### config.mk
export PLATFORM = ihp-sg13g2
export DESIGN_NAME = alu_exec_unit
export DESIGN_NICKNAME = d
export VERILOG_FILES = /design/src/rtl/alu_pkg.sv /design/src/rtl/alu_exec_unit_cond_check.sv /design/src/rtl/alu_exec_unit.sv
export SDC_FILE = /design/constraint.sdc
export NUM_CORES = 1
export LEC_CHECK = 0
export BUFFER_PORTS_ARGS = -buffer_cell sg13g2_buf_1
export CAP_MARGIN = 10
export CORE_ASPECT_RATIO = 0.7
export CORE_MARGIN = 22
export CORE_UTILIZATION = 55
export DETAILED_ROUTE_END_ITERATION = 16
export HOLD_SLACK_MARGIN = 0.03
export PLACE_DENSITY = 0.75
export SYNTH_ARGS = -nofsm -noshare
export SYNTH_HDL_FRONTEND = slang
export SYNTH_SLANG_ARGS = --single-unit
### constraint.sdc
create_clock -name CLK -period 3.4 [get_ports CLK]
set_input_delay 0.17 -clock CLK [delete_from_list [all_inputs] [get_ports CLK]]
set_output_delay 0.17 -clock CLK [all_outputs]
set_load 0.1 [all_outputs]
### src/rtl/alu_pkg.sv
// Shared encodings for the ALU decoder / execution unit pair: opcodes,
// ARM condition codes, NZCV bit positions and FlagW bit meanings.
package alu_pkg;

    typedef enum logic [2:0] {
        OP_ADD = 3'b000,
        OP_SUB = 3'b001,
        OP_CMP = 3'b010,
        OP_AND = 3'b011,
        OP_OR  = 3'b100,
        OP_LSR = 3'b101,
        OP_LSL = 3'b110,
        OP_RSV = 3'b111
    } alu_op_e;

    localparam logic [3:0] COND_EQ = 4'b0000;
    localparam logic [3:0] COND_NE = 4'b0001;
    localparam logic [3:0] COND_CS = 4'b0010;
    localparam logic [3:0] COND_CC = 4'b0011;
    localparam logic [3:0] COND_MI = 4'b0100;
    localparam logic [3:0] COND_PL = 4'b0101;
    localparam logic [3:0] COND_VS = 4'b0110;
    localparam logic [3:0] COND_VC = 4'b0111;
    localparam logic [3:0] COND_HI = 4'b1000;
    localparam logic [3:0] COND_LS = 4'b1001;
    localparam logic [3:0] COND_GE = 4'b1010;
    localparam logic [3:0] COND_LT = 4'b1011;
    localparam logic [3:0] COND_GT = 4'b1100;
    localparam logic [3:0] COND_LE = 4'b1101;
    localparam logic [3:0] COND_AL = 4'b1110;
    localparam logic [3:0] COND_NV = 4'b1111;

    localparam int FLAG_N = 3;
    localparam int FLAG_Z = 2;
    localparam int FLAG_C = 1;
    localparam int FLAG_V = 0;

    // FlagW[1] enables the N,Z write; FlagW[0] enables the C,V write.
    localparam int FW_NZ = 1;
    localparam int FW_CV = 0;

endpackage

### src/rtl/alu_exec_unit_cond_check.sv
// Combinational ARM condition evaluation: Cond x NZCV -> pass/fail.
// Kept standalone so the PC-select logic can reuse it.
module cond_check
    import alu_pkg::*;
(
    input  logic [3:0] cond,
    input  logic [3:0] flags,
    output logic       cond_ex
);

    logic n, z, c, v;

    assign n = flags[FLAG_N];
    assign z = flags[FLAG_Z];
    assign c = flags[FLAG_C];
    assign v = flags[FLAG_V];

    always_comb begin
        cond_ex = 1'b0;
        unique case (cond)
            COND_EQ: cond_ex = z;
            COND_NE: cond_ex = !z;
            COND_CS: cond_ex = c;
            COND_CC: cond_ex = !c;
            COND_MI: cond_ex = n;
            COND_PL: cond_ex = !n;
            COND_VS: cond_ex = v;
            COND_VC: cond_ex = !v;
            COND_HI: cond_ex = c && !z;
            COND_LS: cond_ex = !c || z;
            COND_GE: cond_ex = (n == v);
            COND_LT: cond_ex = (n != v);
            COND_GT: cond_ex = !z && (n == v);
            COND_LE: cond_ex = z || (n != v);
            COND_AL: cond_ex = 1'b1;
            default: cond_ex = 1'b0;
        endcase
    end

endmodule

### src/rtl/alu_exec_unit.sv
// ALU execution unit: single-cycle add/sub/logic, serial one-bit-per-cycle
// LSL/LSR, and ownership of the architectural NZCV register.
module alu_exec_unit
    import alu_pkg::*;
#(
    parameter int WIDTH = 32,
    parameter int SHW   = 5
) (
    input  logic             CLK,
    input  logic             RESET,
    input  logic             Start,
    input  logic [2:0]       ALUControl,
    input  logic [1:0]       FlagW,
    input  logic [3:0]       Cond,
    input  logic [WIDTH-1:0] SrcA,
    input  logic [WIDTH-1:0] SrcB,
    input  logic [SHW-1:0]   Shamt,
    output logic             Busy,
    output logic             Done,
    output logic [WIDTH-1:0] Result,
    output logic             CondEx,
    output logic [3:0]       Flags
);

    typedef enum logic {IDLE, SHIFT} state_e;

    state_e            state, state_next;
    alu_op_e           op_in, op_q;
    logic [1:0]        flagw_q;
    logic              cond_pend, carry_q;
    logic [WIDTH-1:0]  work;
    logic [SHW-1:0]    count;
    logic              cond_now, is_shift;

    cond_check u_cond_check (.cond(Cond), .flags(Flags), .cond_ex(cond_now));

    assign op_in    = alu_op_e'(ALUControl);
    assign is_shift = (op_in == OP_LSL) || (op_in == OP_LSR);
    assign Busy     = (state == SHIFT);

    // Shared adder: SUB/CMP use A + ~B + 1 so C reads as "no borrow".
    logic             sub, carry_out, ovf;
    logic [WIDTH-1:0] b_eff, sum;

    assign sub   = (op_in == OP_SUB) || (op_in == OP_CMP);
    assign b_eff = sub ? ~SrcB : SrcB;
    assign {carry_out, sum} = {1'b0, SrcA} + {1'b0, b_eff} + {{WIDTH{1'b0}}, sub};
    assign ovf   = (SrcA[WIDTH-1] == b_eff[WIDTH-1]) && (sum[WIDTH-1] != SrcA[WIDTH-1]);

    logic             commit, cm_cond, cm_wr, cm_c, cm_v;
    logic [1:0]       cm_fw;
    logic [WIDTH-1:0] cm_res;

    always_comb begin
        state_next = state;
        commit     = 1'b0;
        cm_res     = '0;
        cm_c       = Flags[FLAG_C];
        cm_v       = Flags[FLAG_V];
        cm_cond    = cond_now;
        cm_fw      = FlagW;
        cm_wr      = 1'b0;
        unique case (state)
            IDLE: if (Start) begin
                if (is_shift) begin
                    state_next = SHIFT;
                end else begin
                    commit = 1'b1;
                    cm_wr  = (op_in != OP_RSV);
                    unique case (op_in)
                        OP_ADD, OP_SUB, OP_CMP: begin
                            cm_res = sum;
                            cm_c   = carry_out;
                            cm_v   = ovf;
                        end
                        OP_AND:  cm_res = SrcA & SrcB;
                        OP_OR:   cm_res = SrcA | SrcB;
                        default: cm_res = '0;
                    endcase
                end
            end
            SHIFT: if (count == '0) begin
                state_next = IDLE;
                commit     = 1'b1;
                cm_res     = work;
                cm_c       = carry_q;
                cm_cond    = cond_pend;
                cm_fw      = flagw_q;
                cm_wr      = 1'b1;
            end
            default: state_next = IDLE;
        endcase
    end

    always_ff @(posedge CLK or posedge RESET) begin
        if (RESET) begin
            state     <= IDLE;
            op_q      <= OP_ADD;
            flagw_q   <= '0;
            cond_pend <= 1'b0;
            carry_q   <= 1'b0;
            work      <= '0;
            count     <= '0;
            Result    <= '0;
            CondEx    <= 1'b0;
            Flags     <= '0;
            Done      <= 1'b0;
        end else begin
            state <= state_next;
            Done  <= commit;
            if (state == IDLE && Start && is_shift) begin
                op_q      <= op_in;
                flagw_q   <= FlagW;
                cond_pend <= cond_now;
                // Seeded with old C so a zero-length shift leaves C untouched.
                carry_q   <= Flags[FLAG_C];
                work      <= SrcB;
                count     <= Shamt;
            end else if (state == SHIFT && count != '0) begin
                if (op_q == OP_LSL) begin
                    work    <= {work[WIDTH-2:0], 1'b0};
                    carry_q <= work[WIDTH-1];
                end else begin
                    work    <= {1'b0, work[WIDTH-1:1]};
                    carry_q <= work[0];
                end
                count <= count - 1'b1;
            end
            if (commit) begin
                Result <= cm_res;
                CondEx <= cm_cond;
                if (cm_wr && cm_cond && cm_fw[FW_NZ]) begin
                    Flags[FLAG_N] <= cm_res[WIDTH-1];
                    Flags[FLAG_Z] <= (cm_res == '0);
                end
                if (cm_wr && cm_cond && cm_fw[FW_CV]) begin
                    Flags[FLAG_C] <= cm_c;
                    Flags[FLAG_V] <= cm_v;
                end
            end
        end
    end

endmodule

[After elaboration in Yosys (flattened, before gate mapping)]
Index checks and enable logic that the tools add are counted.
Operators by class
  bitwise operators: 5
  reductions and logical operators: 27
  add/subtract/negate cells: 3
  equality and inequality tests: 30
  mux-type cells: 35
Operators with widths (number)
  $mux 32: 7
  $pmux 32 s3: 1
  $pmux 32 s2: 1
  $add 32x32->33: 1
  $add 33x1->33: 1
  $and 32x32->32: 1
  $logic_not 32->1: 1
  $not 32->32: 1
  $or 32x32->32: 1
  $eq 4x4->1 const B: 7
  $mux 1: 17
  $eq 4x3->1 const B: 4
  $pmux 1 s15: 1
  $eq 3x3->1 const B: 4
  $reduce_and 6->1: 2
  $mux 5: 2
  $logic_and 1x1->1: 9
  $eq 4x2->1 const B: 2
  $pmux 1 s2: 4
  $eq 3x2->1 const B: 2
  $logic_not 5->1: 1
  $reduce_bool 5->1: 1
  $sub 5x1->5 const B: 1
  $eq 4x1->1 const B: 1
  15 further kinds: 27
Word-level totals
  flip-flop bits (word level): 83
  input port bits: 81
  logic and storage cells: 113
  output and inout bits: 39

[Depth between registers and ports, before layout]
Gate-level depths: netlist (run 1).
  depth in word-level cells: 10
  mapped depth: 25
  depth with buffers taken out: 16

[By module]
A second synthesis (run 1) with hierarchy kept.
Unflattened totals
  cell total of the unflattened synthesis: 1351
  area total of the unflattened synthesis: 16174.4 um^2
By module, submodules not included
  alu_exec_unit: area each 16036.5 um^2, seq. area each 4066.1 um^2, times used 1, cells an instance 1337
  cond_check: area each 137.9 um^2, seq. area each 0.0 um^2, times used 1, cells an instance 14

[Least setup slack after synthesis (run 1)]
OpenSTA, ideal clock, no wires.
  path kind: input-to-reg
  start point: input ALUControl[0]
  end point: register Flags[2]
  arrival: 2628 ps
  stages: 22
  setup slack: 643 ps
  library setup time: 129 ps
  required time: 3271 ps
  path buffers: 6
  cell sequence: buf_8 xnor2_1 nor2_2 buf_4 a21oi_2 buf_8 a22oi_1 buf_4 or4_1 a21o_2 buf_8 a221oi_1 nor2_2 a221oi_1 buf_4 and3_1 a221oi_1 nand2_2 xnor2_1 a221oi_1 nand4_1 o21ai_1
Between the ends
  cells in the longest elaborated chain, start to end: 10
  elaborated cells on any way between the ends: 28
  classes of those cells: add/sub: 2; eq/ne: 7; mux: 11; reduce/logical: 8
Ends and longest elaborated chain
  from (decl): line alu_exec_unit.sv:12  | input logic [2:0] ALUControl,
  $eq 3x1->1 or $eq 3x2->1 (tied branches): line alu_exec_unit.sv:45, alu_exec_unit.sv:70
  $logic_or 1x1->1: line alu_exec_unit.sv:45  | assign sub = (op_in == OP_SUB) || (op_in == OP_CMP);
  $mux 32: line alu_exec_unit.sv:46  | assign b_eff = sub ? ~SrcB : SrcB;
  $add 32x32->33: line alu_exec_unit.sv:47  | assign {carry_out, sum} = {1'b0, SrcA} + {1'b0, b_eff} + {{WIDTH{1'b0}}, sub};
  $add 33x1->33: line alu_exec_unit.sv:47
  $pmux 32 s3: line alu_exec_unit.sv:70  | unique case (op_in)
  $mux 32: line alu_exec_unit.sv:65  | if (is_shift) begin
  $mux 32: line alu_exec_unit.sv:64  | IDLE: if (Start) begin
  $pmux 32 s2: line alu_exec_unit.sv:63  | unique case (state)
  $logic_not 32->1: line alu_exec_unit.sv:134  | Flags[FLAG_Z] <= (cm_res == '0);
  to (signal, indexed assignment): line alu_exec_unit.sv:133  | Flags[FLAG_N] <= cm_res[WIDTH-1];
  to (signal, indexed assignment): line alu_exec_unit.sv:134
  to (signal, indexed assignment): line alu_exec_unit.sv:137  | Flags[FLAG_C] <= cm_c;
  to (decl): line alu_exec_unit.sv:22  | output logic [3:0] Flags
Several ways; a longest one is shown, not always the timed one.
A chain may end at the register's enable or synchronous reset.

[Final worst setup path (run 1)]
Same ends and word-level chain as after synthesis.

==> results of run 1 <==
==> cell type report <==
type,count,area [µm²],area share (%)
clock buffer,17,749,3.68
clock inverter,13,70.8,0.348
inverter,64,350,1.72
multi-input combinational,1275,12600,62.1
sequential,83,4070,20.0
timing repair buffer,332,2480,12.2
==> power groups by stage <==
| stage | clock [mW] | sequential (mW) | combinational [mW] |
|---|---|---|---|
| 3_3_place_gp | 0 | 2.12 | 2.43 |
| 6_report | 1.05 | 2.12 | 2.53 |
| 2_1_floorplan | 0 | 2.75 | 1.30 |
| 5_1_grt | 1.09 | 2.15 | 2.72 |
| 3_5_place_dp | 0 | 2.13 | 2.48 |
| 4_1_cts | 1.06 | 2.12 | 2.50 |
==> worst max-delay path by stage <==
stage	start	end	slack [ps]	cells after the start
after floorplan	ALUControl[0]	Flags[2]$_DFFE_PP0P_	640	22
after global placement	ALUControl[0]	Flags[2]$_DFFE_PP0P_	60	20
after detailed placement	ALUControl[0]	Flags[2]$_DFFE_PP0P_	-70	20
after CTS	ALUControl[0]	Flags[2]$_DFFE_PP0P_	220	20
after global routing	ALUControl[0]	Flags[2]$_DFFE_PP0P_	-30	20
final	ALUControl[0]	Flags[2]$_DFFE_PP0P_	190	20
==> registers in the layout, indices dropped and copies added, names as in the netlist <==
name and count:
cond_pend 1, CondEx 1, Busy 1, carry_q 1
Flags 4, Done 1, flagw_q 2, work 32
op_q 3, Result 32, count 5
==> critical path, stage by stage <==
cell and delay (ps):
buf_1 90, xor2_1 180, buf_1 180, buf_1 170, nand3_1 140, nand3_1 80, nand3_1 100, or4_1 230
a21o_2 190, buf_1 140, and2_1 170, a221oi_1 180, xnor2_1 140, a221oi_1 230, nand4_1 240, nor4_2 170
nand4_1 230, nor4_2 130, nand4_1 150, o21ai_1 100
==> cells in the final DEF (no fill, tap or decap), drive strengths merged, types with 36 or more instances in the layout <==
master  Yosys  routed
a22oi      69      69
a21oi     176     176
a21o       50      50
nor2      124     124
buf       203     346
nand2     216     216
nor3       39      39
o21ai     161     161
nand3      83      83
nand4      36      36
inv        64      77
xnor2      83      83
dfrbpq     83      83
==> metrics by stage <==
| stage | util, % | hold slack, ps | setup WS, ps |
|---|---|---|---|
| 6_report | 61.0 | 44.4 | 189 |
| 5_1_grt | 61.0 | 46.1 | -27.3 |
| 4_1_cts | 60.8 | 31.1 | 225 |
| 3_5_place_dp | 58.3 | 286 | -67.8 |
| 3_3_place_gp | 58.3 | 274 | 60.2 |
| 2_1_floorplan | - | 263 | 643 |
==> per-layer routing <==
metal | share of wire, % | routed length, µm | vias to the layer above | track usage (%)
Metal3 | 48 | 23200 | 505 | 20.5
Metal4 | 4.8 | 2340 | 17 | 0.192
Metal5 | 0.35 | 172 | - | 0.0460
Metal1 | - | - | 5959 | -
Metal2 | 47 | 22900 | 5452 | 27.9
==> logic make-up (layout without fill, tap and decap cells) <==
family          count (synthesis)  after routing
compound gates                480            480
xor+xnor                       93             93
buf+inv                       267            426
flops                          83             83
mux                            36             36
simple gates                  666            666
==> timing repair <==
item / 4_1_cts / 5_1_grt
setup endpoints to repair: 0 / 1
gates resized for setup: 0 / 1
setup buffers: 0 / 3
hold buffers: 2 / 1
hold endpoints to repair: 2 / 1
==> impl_metrics.ini, run 1 <==
[final_layout]
n_fill_cell = 1919
syn_to_final_growth_pct = 8.20
finalNonFillerCells = 1784
num_antenna_cells = 0
stdcell_area_mm2 = 0.0204
drive_gt1_share_pct = 2.63
final_net_count = 1854

[timing]
drv_slew = 0
fmax_mhz = 311
fin_tns_setup_ps = 0
relSlewSlack_pct = 82.1
hold_viol_final = 0
clock_skew_ps = 7.90
tightest_slew_ps = 449
timing.final.crit_period_ps = 3210
setup_violations = 0
period_share_pct = 94.5
drv_fanout = 1

[outcome]
status = finished, violations left
violations = max-fanout violations

[clock_tree]
clkLatencyLatePin_ps = 300
cts_tree = done
clk_pin_slew_ps = 30
cts_sinks = 83
numCtsBuffers = 17
h-tree-depth = 4
root_buffer = buf_8
clockBufferDepth = 2

[global_routing]
grt_pass1_vias = 11500
grt_pass1_wl_mm = 75.3
globalRoute.totalOverflow = 0
track_usage_pct = 12.0
grt_max_degree = 17
antenna_found_initial = 0

[drt]
wire_per_inst_um = 27.3
dr.pass1.iters = 4
drc = 0
drtIter0Drc = 913
via_count = 11900
avgViaCountPerCell = 6.69
ant_nets = 0
wl_mm = 48.6

[pwr]
power_frac_comb_pct = 44.4
switching_share_pct = 41.3
pwr-share-seq_pct = 37.2
fin_total_pwr_mw = 5.70
peakVddDrop_uv = 7330
power_density_mw_per_mm2 = 280
p_leak_nw = 897
p_int_mw = 3.35
p_sw_mw = 2.36
clkPwrFrac_pct = 18.4

[logic_synthesis]
yosys.area_share.simple_pct = 30.6
synth_cells = 1625
synth.cell_area_mm2 = 0.0188
synth-seq-cells = 83
synth_comb_area_leader = simple AND/OR/NAND/NOR gates
synth_flop_cell = dfrbpq_1
ys_types = 37
synth_mux_area_share_pct = 3.58
synth.top_cells.by_area = dfrbpq_1, nand2_1, a21oi_1
yosys.area.top_type_share_pct = 21.6
syn_area_per_cell_um2 = 11.6
yosysWarnings = 1
synth_xor_area_share_pct = 7.17
yosysTopAreaCell = dfrbpq_1
syn-num-nets = 1706
yosysMostFrequentCell = nand2_1
ys_seq_area_share_pct = 21.6
synth_top_cells_by_count = nand2_1, a21oi_1, o21ai_1
synth_compound_area_share_pct = 25.8

[worst_hold_path]
hold_end = count[2]$_DFFE_PP0P_
hold_start = Shamt[2]
hold_class = in -> reg
worstHoldPathCells = 3

[worst_setup_path]
r2r_slack_ps = 460
cp-start-kind = input port
worst_r2r_startpoint = Busy$_DFF_PP0_
cp_max_fo = 6
required_ps = 3570
reg2regPathDepth = 15
end_kind = register
critPathArrivalTime_ps = 3380
crit_type = in -> reg
reg2reg_to = Flags[2]$_DFFE_PP0P_

[floorplanning]
io-pin-count = 120
die_area_mm2 = 0.0527
die_w_um = 265
fp.coreArea_mm2 = 0.0334
start_util_pct = 56.4
taps = 0
die_h_um = 199
rows = 40

[placed_design]
port_buffers = 119
dp_cells = 1748
dp_hpwl_mm = 39.7
gp_congestion = 0.517
place_area_mm2 = 0.0195

[job]
cap_viol_max_count = 0
No activity file was read; power rests on OpenSTA's default activity.
==> run 2: changes to the inputs <==
Settings changed: CELL_PAD_IN_SITES_DETAIL_PLACEMENT set to 0, CELL_PAD_IN_SITES_GLOBAL_PLACEMENT set to 1, CORE_UTILIZATION 55 to 47, PLACE_DENSITY 0.75 to 0.84.
==> impl_metrics.ini, run 2 (synthesis gave the netlist of run 1 again) <==
[final_layout]
final_util_pct = 51.3
num_antenna_cells = 0
final_cell_mix = buf_1, nand2_1, a21oi_1
n_fill_cell = 2462
syn_to_final_growth_pct = 8.44
top_regs = Result: 32 flops, work: 32 flops, count: 5 flops
final_net_count = 1859
mostFrequentLayoutCell = buf_1
drive_gt1_share_pct = 2.74

[global_routing]
grt_pass1_wl_mm = 77.1
antenna_found_initial = 0
grt_pass1_vias = 11500
grt_max_degree = 17
track_usage_pct = 10.8
globalRoute.totalOverflow = 0

[timing]
tightest_slew_ps = 439
drv_fanout = 1
fmax_mhz = 306
clock_skew_ps = 9.09
hold_viol_final = 0
period_share_pct = 96.2
setup_violations = 0
rsz0062_at_grt = no
drv_slew = 0
fin_tns_setup_ps = 0
timing.final.crit_period_ps = 3270
relSlewSlack_pct = 82.5
setup_slack_ps = 129

[pwr]
power_density_mw_per_mm2 = 280
peakVddDrop_uv = 25600
fin_total_pwr_mw = 5.70
p_leak_nw = 1280

[drt]
via_count = 11900
dr.pass1.iters = 5
wl_mm = 50.3
drc = 0
ant_nets = 0
wire_per_inst_um = 28.1
drtIter0Drc = 770
avgViaCountPerCell = 6.66

[floorplanning]
io-pin-count = 120
die_area_mm2 = 0.0599
fp.coreArea_mm2 = 0.0398
die_w_um = 283
die_h_um = 211
taps = 0
start_util_pct = 47.3
rows = 44

[job]
cap_viol_max_count = 0

[clock_tree]
postCtsSetupBuffers = 0
clockBufferDepth = 2
cts_tree = done
root_buffer = buf_8
clkLatencyLatePin_ps = 300
cts_sinks = 83
h-tree-depth = 4
clk_pin_slew_ps = 30
post_cts_resized = 0
numCtsBuffers = 17

[worst_setup_path]
critPathArrivalTime_ps = 3440
r2r_slack_ps = 320
reg2reg_to = Flags[2]$_DFFE_PP0P_
end_kind = register
worst_r2r_startpoint = Busy$_DFF_PP0_
cp-start-kind = input port
cp_max_fo = 5
crit_type = in -> reg
reg2regPathDepth = 16
required_ps = 3560

[outcome]
status = finished, violations left
violations = max-fanout violations

[placed_design]
pre_cts_slack_ps = -54.0
port_buffers = 119
dp_hpwl_mm = 41.2
gp_congestion = 0.535

[worst_hold_path]
worstHoldPathCells = 3
hold_class = in -> reg
hold_end = count[0]$_DFFE_PP0P_
hold_start = Shamt[0]
==> run 2: cell types whose count changed in the layout (fill, tap and decap cells not counted), sizes merged <==
cell,before,now
dlygate4sd3,3,4
buf,346,350
==> run 2: what timing repair did <==
item                       4_1_cts  5_1_grt
hold buffers                     4        0
hold endpoints to repair         4        0
setup endpoints to repair        0        0
==> run 2: cell type report <==
| class | instances | area, µm² | share of cell area (%) |
|---|---|---|---|
| Timing Repair Buffer | 337 | 2540 | 12.4 |
| Inverter | 64 | 350 | 1.72 |
| Sequential cell | 83 | 4070 | 19.9 |
| Multi-Input combinational cell | 1275 | 12600 | 61.9 |
| Clock buffer | 17 | 749 | 3.67 |
| Clock inverter | 13 | 70.8 | 0.347 |
==> run 2: worst max path at each step <==
| stage | to | from | slack (ps) |
|---|---|---|---|
| global placement | Flags[2]$_DFFE_PP0P_ | ALUControl[1] | -30 |
| global route | Flags[2]$_DFFE_PP0P_ | ALUControl[1] | 8 |
| detailed placement | Flags[2]$_DFFE_PP0P_ | ALUControl[1] | -50 |
| floorplan | Flags[2]$_DFFE_PP0P_ | ALUControl[0] | 640 |
| finish | Flags[2]$_DFFE_PP0P_ | ALUControl[1] | 130 |
| CTS | Flags[2]$_DFFE_PP0P_ | ALUControl[1] | 250 |
==> run 2: metal layers <==
| layer | routed length [µm] | vias to the layer above | global-route usage, % |
|---|---|---|---|
| Metal5 | 43 | - | 0 |
| Metal4 | 2250 | 5 | 0 |
| Metal3 | 24400 | 457 | 19.0 |
| Metal2 | 23600 | 5475 | 24.7 |
| Metal1 | - | 5973 | - |
==> run 2: power breakdown <==
| group | internal, mW | total (mW) | switching (mW) |
|---|---|---|---|
| sequential | 1.91 | 2.12 | 0.207 |
| clock | 0.715 | 1.05 | 0.336 |
| combinational | 0.719 | 2.53 | 1.81 |
==> run 2: critical path, stage by stage <==
cell,delay [ps]
buf_1,110
xor2_1,230
a21oi_1,110
o21ai_1,280
a22oi_1,170
or4_1,290
a21o_2,200
buf_1,130
and2_1,160
xnor2_1,120
a221oi_1,270
and4_1,230
nand4_1,120
nor4_1,230
nand4_1,210
nor4_2,150
nand4_1,150
o21ai_1,100
==> run 2: through the flow <==
step	hold WS, ps	cells	area, µm²
after global routing	57.9	1789	20400
after floorplan	263	1625	18800
after global placement	277	1755	19500
after CTS	49.3	1789	20400
final	62.6	1789	20400
after detailed placement	279	1755	19500
==> run 3: changes to the inputs <==
Settings changed: CTS_BUF_LIST set to sg13g2_buf_16.
==> impl_metrics.ini, run 3 (synthesis gave the netlist of run 1 again) <==
[global_routing]
grt_max_degree = 17
grt_pass1_wl_mm = 76.9
track_usage_pct = 10.7
grt_pass1_vias = 11500
globalRoute.totalOverflow = 0
antenna_found_initial = 0

[timing]
drv_slew = 0
timing.final.crit_period_ps = 3280
fin_tns_setup_ps = 0
setup_violations = 0
tightest_slew_ps = 439
period_share_pct = 96.6
relSlewSlack_pct = 82.5
hold_viol_final = 0
drv_fanout = 1
fmax_mhz = 305
clock_skew_ps = 9.56

[worst_setup_path]
crit_type = in -> reg
worst_r2r_startpoint = Busy$_DFF_PP0_
critPathArrivalTime_ps = 3370
required_ps = 3480
cp-start-kind = input port
r2r_slack_ps = 370
reg2regPathDepth = 16
cp_max_fo = 4
end_kind = register
reg2reg_to = Flags[2]$_DFFE_PP0P_

[clock_tree]
cts_sinks = 83
numCtsBuffers = 17
cts_tree = done
clkLatencyLatePin_ps = 220
clk_pin_slew_ps = 20
root_buffer = buf_16
clockBufferDepth = 2
h-tree-depth = 4

[worst_hold_path]
hold_class = in -> reg
worstHoldPathCells = 3
hold_end = count[3]$_DFFE_PP0P_
hold_start = Shamt[3]

[pwr]
p_int_mw = 3.37
clkPwrFrac_pct = 18.7
p_sw_mw = 2.36
power_density_mw_per_mm2 = 280
p_leak_nw = 1280
pwr-share-seq_pct = 37.0
peakVddDrop_uv = 25600
power_frac_comb_pct = 44.3
switching_share_pct = 41.2

[floorplanning]
rows = 44
start_util_pct = 47.3
die_area_mm2 = 0.0599
taps = 0
die_h_um = 211
fp.coreArea_mm2 = 0.0398
io-pin-count = 120
die_w_um = 283

[outcome]
status = finished, violations left
violations = max-fanout violations

[final_layout]
drive_gt1_share_pct = 3.01
final_cell_mix = buf_1, nand2_1, a21oi_1
top_regs = Result: 32 flops, work: 32 flops, count: 5 flops
n_fill_cell = 2459
finalNonFillerCells = 1792
num_antenna_cells = 0
final_net_count = 1862
mostFrequentLayoutCell = buf_1
syn_to_final_growth_pct = 8.52
stdcell_area_mm2 = 0.0204

[drt]
dr.pass1.iters = 5
drtIter0Drc = 730
drc = 0
wire_per_inst_um = 28.1
avgViaCountPerCell = 6.65
ant_nets = 0
via_count = 11900
wl_mm = 50.3

[placed_design]
dp_cells = 1755
place_area_mm2 = 0.0195
port_buffers = 119
dp_hpwl_mm = 41.2
gp_congestion = 0.535

[job]
cap_viol_max_count = 0
==> run 3: changes by cell type in the layout (fill, tap and decap cells not counted) <==
cell	change
dlygate4sd3_1	-4
buf_1	+2
buf_16	+1
buf_8	-1
buf_2	+5
==> run 3: power by group through the flow <==
stage          registers [mW]  clock network (mW)  logic (mW)
6_report                 2.12                1.07        2.54
5_1_grt                  2.16                1.11        2.74
4_1_cts                  2.12                1.08        2.52
3_5_place_dp             2.13                   0        2.50
3_3_place_gp             2.12                   0        2.47
2_1_floorplan            2.75                   0        1.30
==> run 3: what timing repair did <==
action | CTS | global route
setup buffers | 0 | 7
hold buffers | 0 | 0
resized for setup | 0 | 2
endpoints found under the setup margin | 0 | 2
==> run 3: worst max path at each step <==
| stage | start | endpoint | slack, ps | cells past startpoint |
|---|---|---|---|---|
| 2_1_floorplan | ALUControl[0] | Flags[2]$_DFFE_PP0P_ | 640 | 22 |
| 3_3_place_gp | ALUControl[1] | Flags[2]$_DFFE_PP0P_ | -30 | 18 |
| 3_5_place_dp | ALUControl[1] | Flags[2]$_DFFE_PP0P_ | -50 | 18 |
| 4_1_cts | ALUControl[1] | Flags[2]$_DFFE_PP0P_ | 160 | 18 |
| 5_1_grt | ALUControl[1] | Flags[2]$_DFFE_PP0P_ | -7 | 21 |
| 6_report | ALUControl[1] | Flags[2]$_DFFE_PP0P_ | 120 | 21 |
==> run 3: metal layers <==
| metal | global-route usage [%] | up-vias | routed length, µm |
|---|---|---|---|
| Metal1 | - | 5977 | - |
| Metal2 | 24.5 | 5470 | 23600 |
| Metal3 | 18.9 | 453 | 24400 |
| Metal4 | 0.145 | 8 | 2260 |
| Metal5 | 0 | - | 69 |
==> run 3: final cells by class <==
type	instances	area, µm²	area share [%]
clock inverters	13	70.8	0.346
flip-flops and latches	83	4070	19.9
inverters	64	350	1.71
clock buffers	17	771	3.78
repair buffers	340	2530	12.4
multi-input cells	1275	12600	61.9
==> run 3: worst max-delay path, cell delays in order <==
cell and delay [ps]:
buf_1 110, xor2_1 250, buf_1 130, a21oi_1 80, o21ai_1 100, buf_2 130
buf_1 80, buf_1 70, a22oi_1 120, or3_1 190, a221oi_1 260, o21ai_1 220
xnor2_1 150, a21o_1 150, nor3_1 160, nand4_1 160, nor4_1 220, nand4_1 210
nor4_2 150, nand4_1 150, o21ai_1 100
==> run 3: per-stage QoR <==
step                hold WS (ps)  setup WS [ps]  util (%)  power [mW]
finish                       112            116      51.4        5.73
global route                 101          -7.07      51.4        6.01
CTS                         95.2            156      51.2        5.71
detailed placement           279          -54.0      49.1        4.63
global placement             277          -25.0      49.1        4.59
floorplan                    263            643         -        4.05
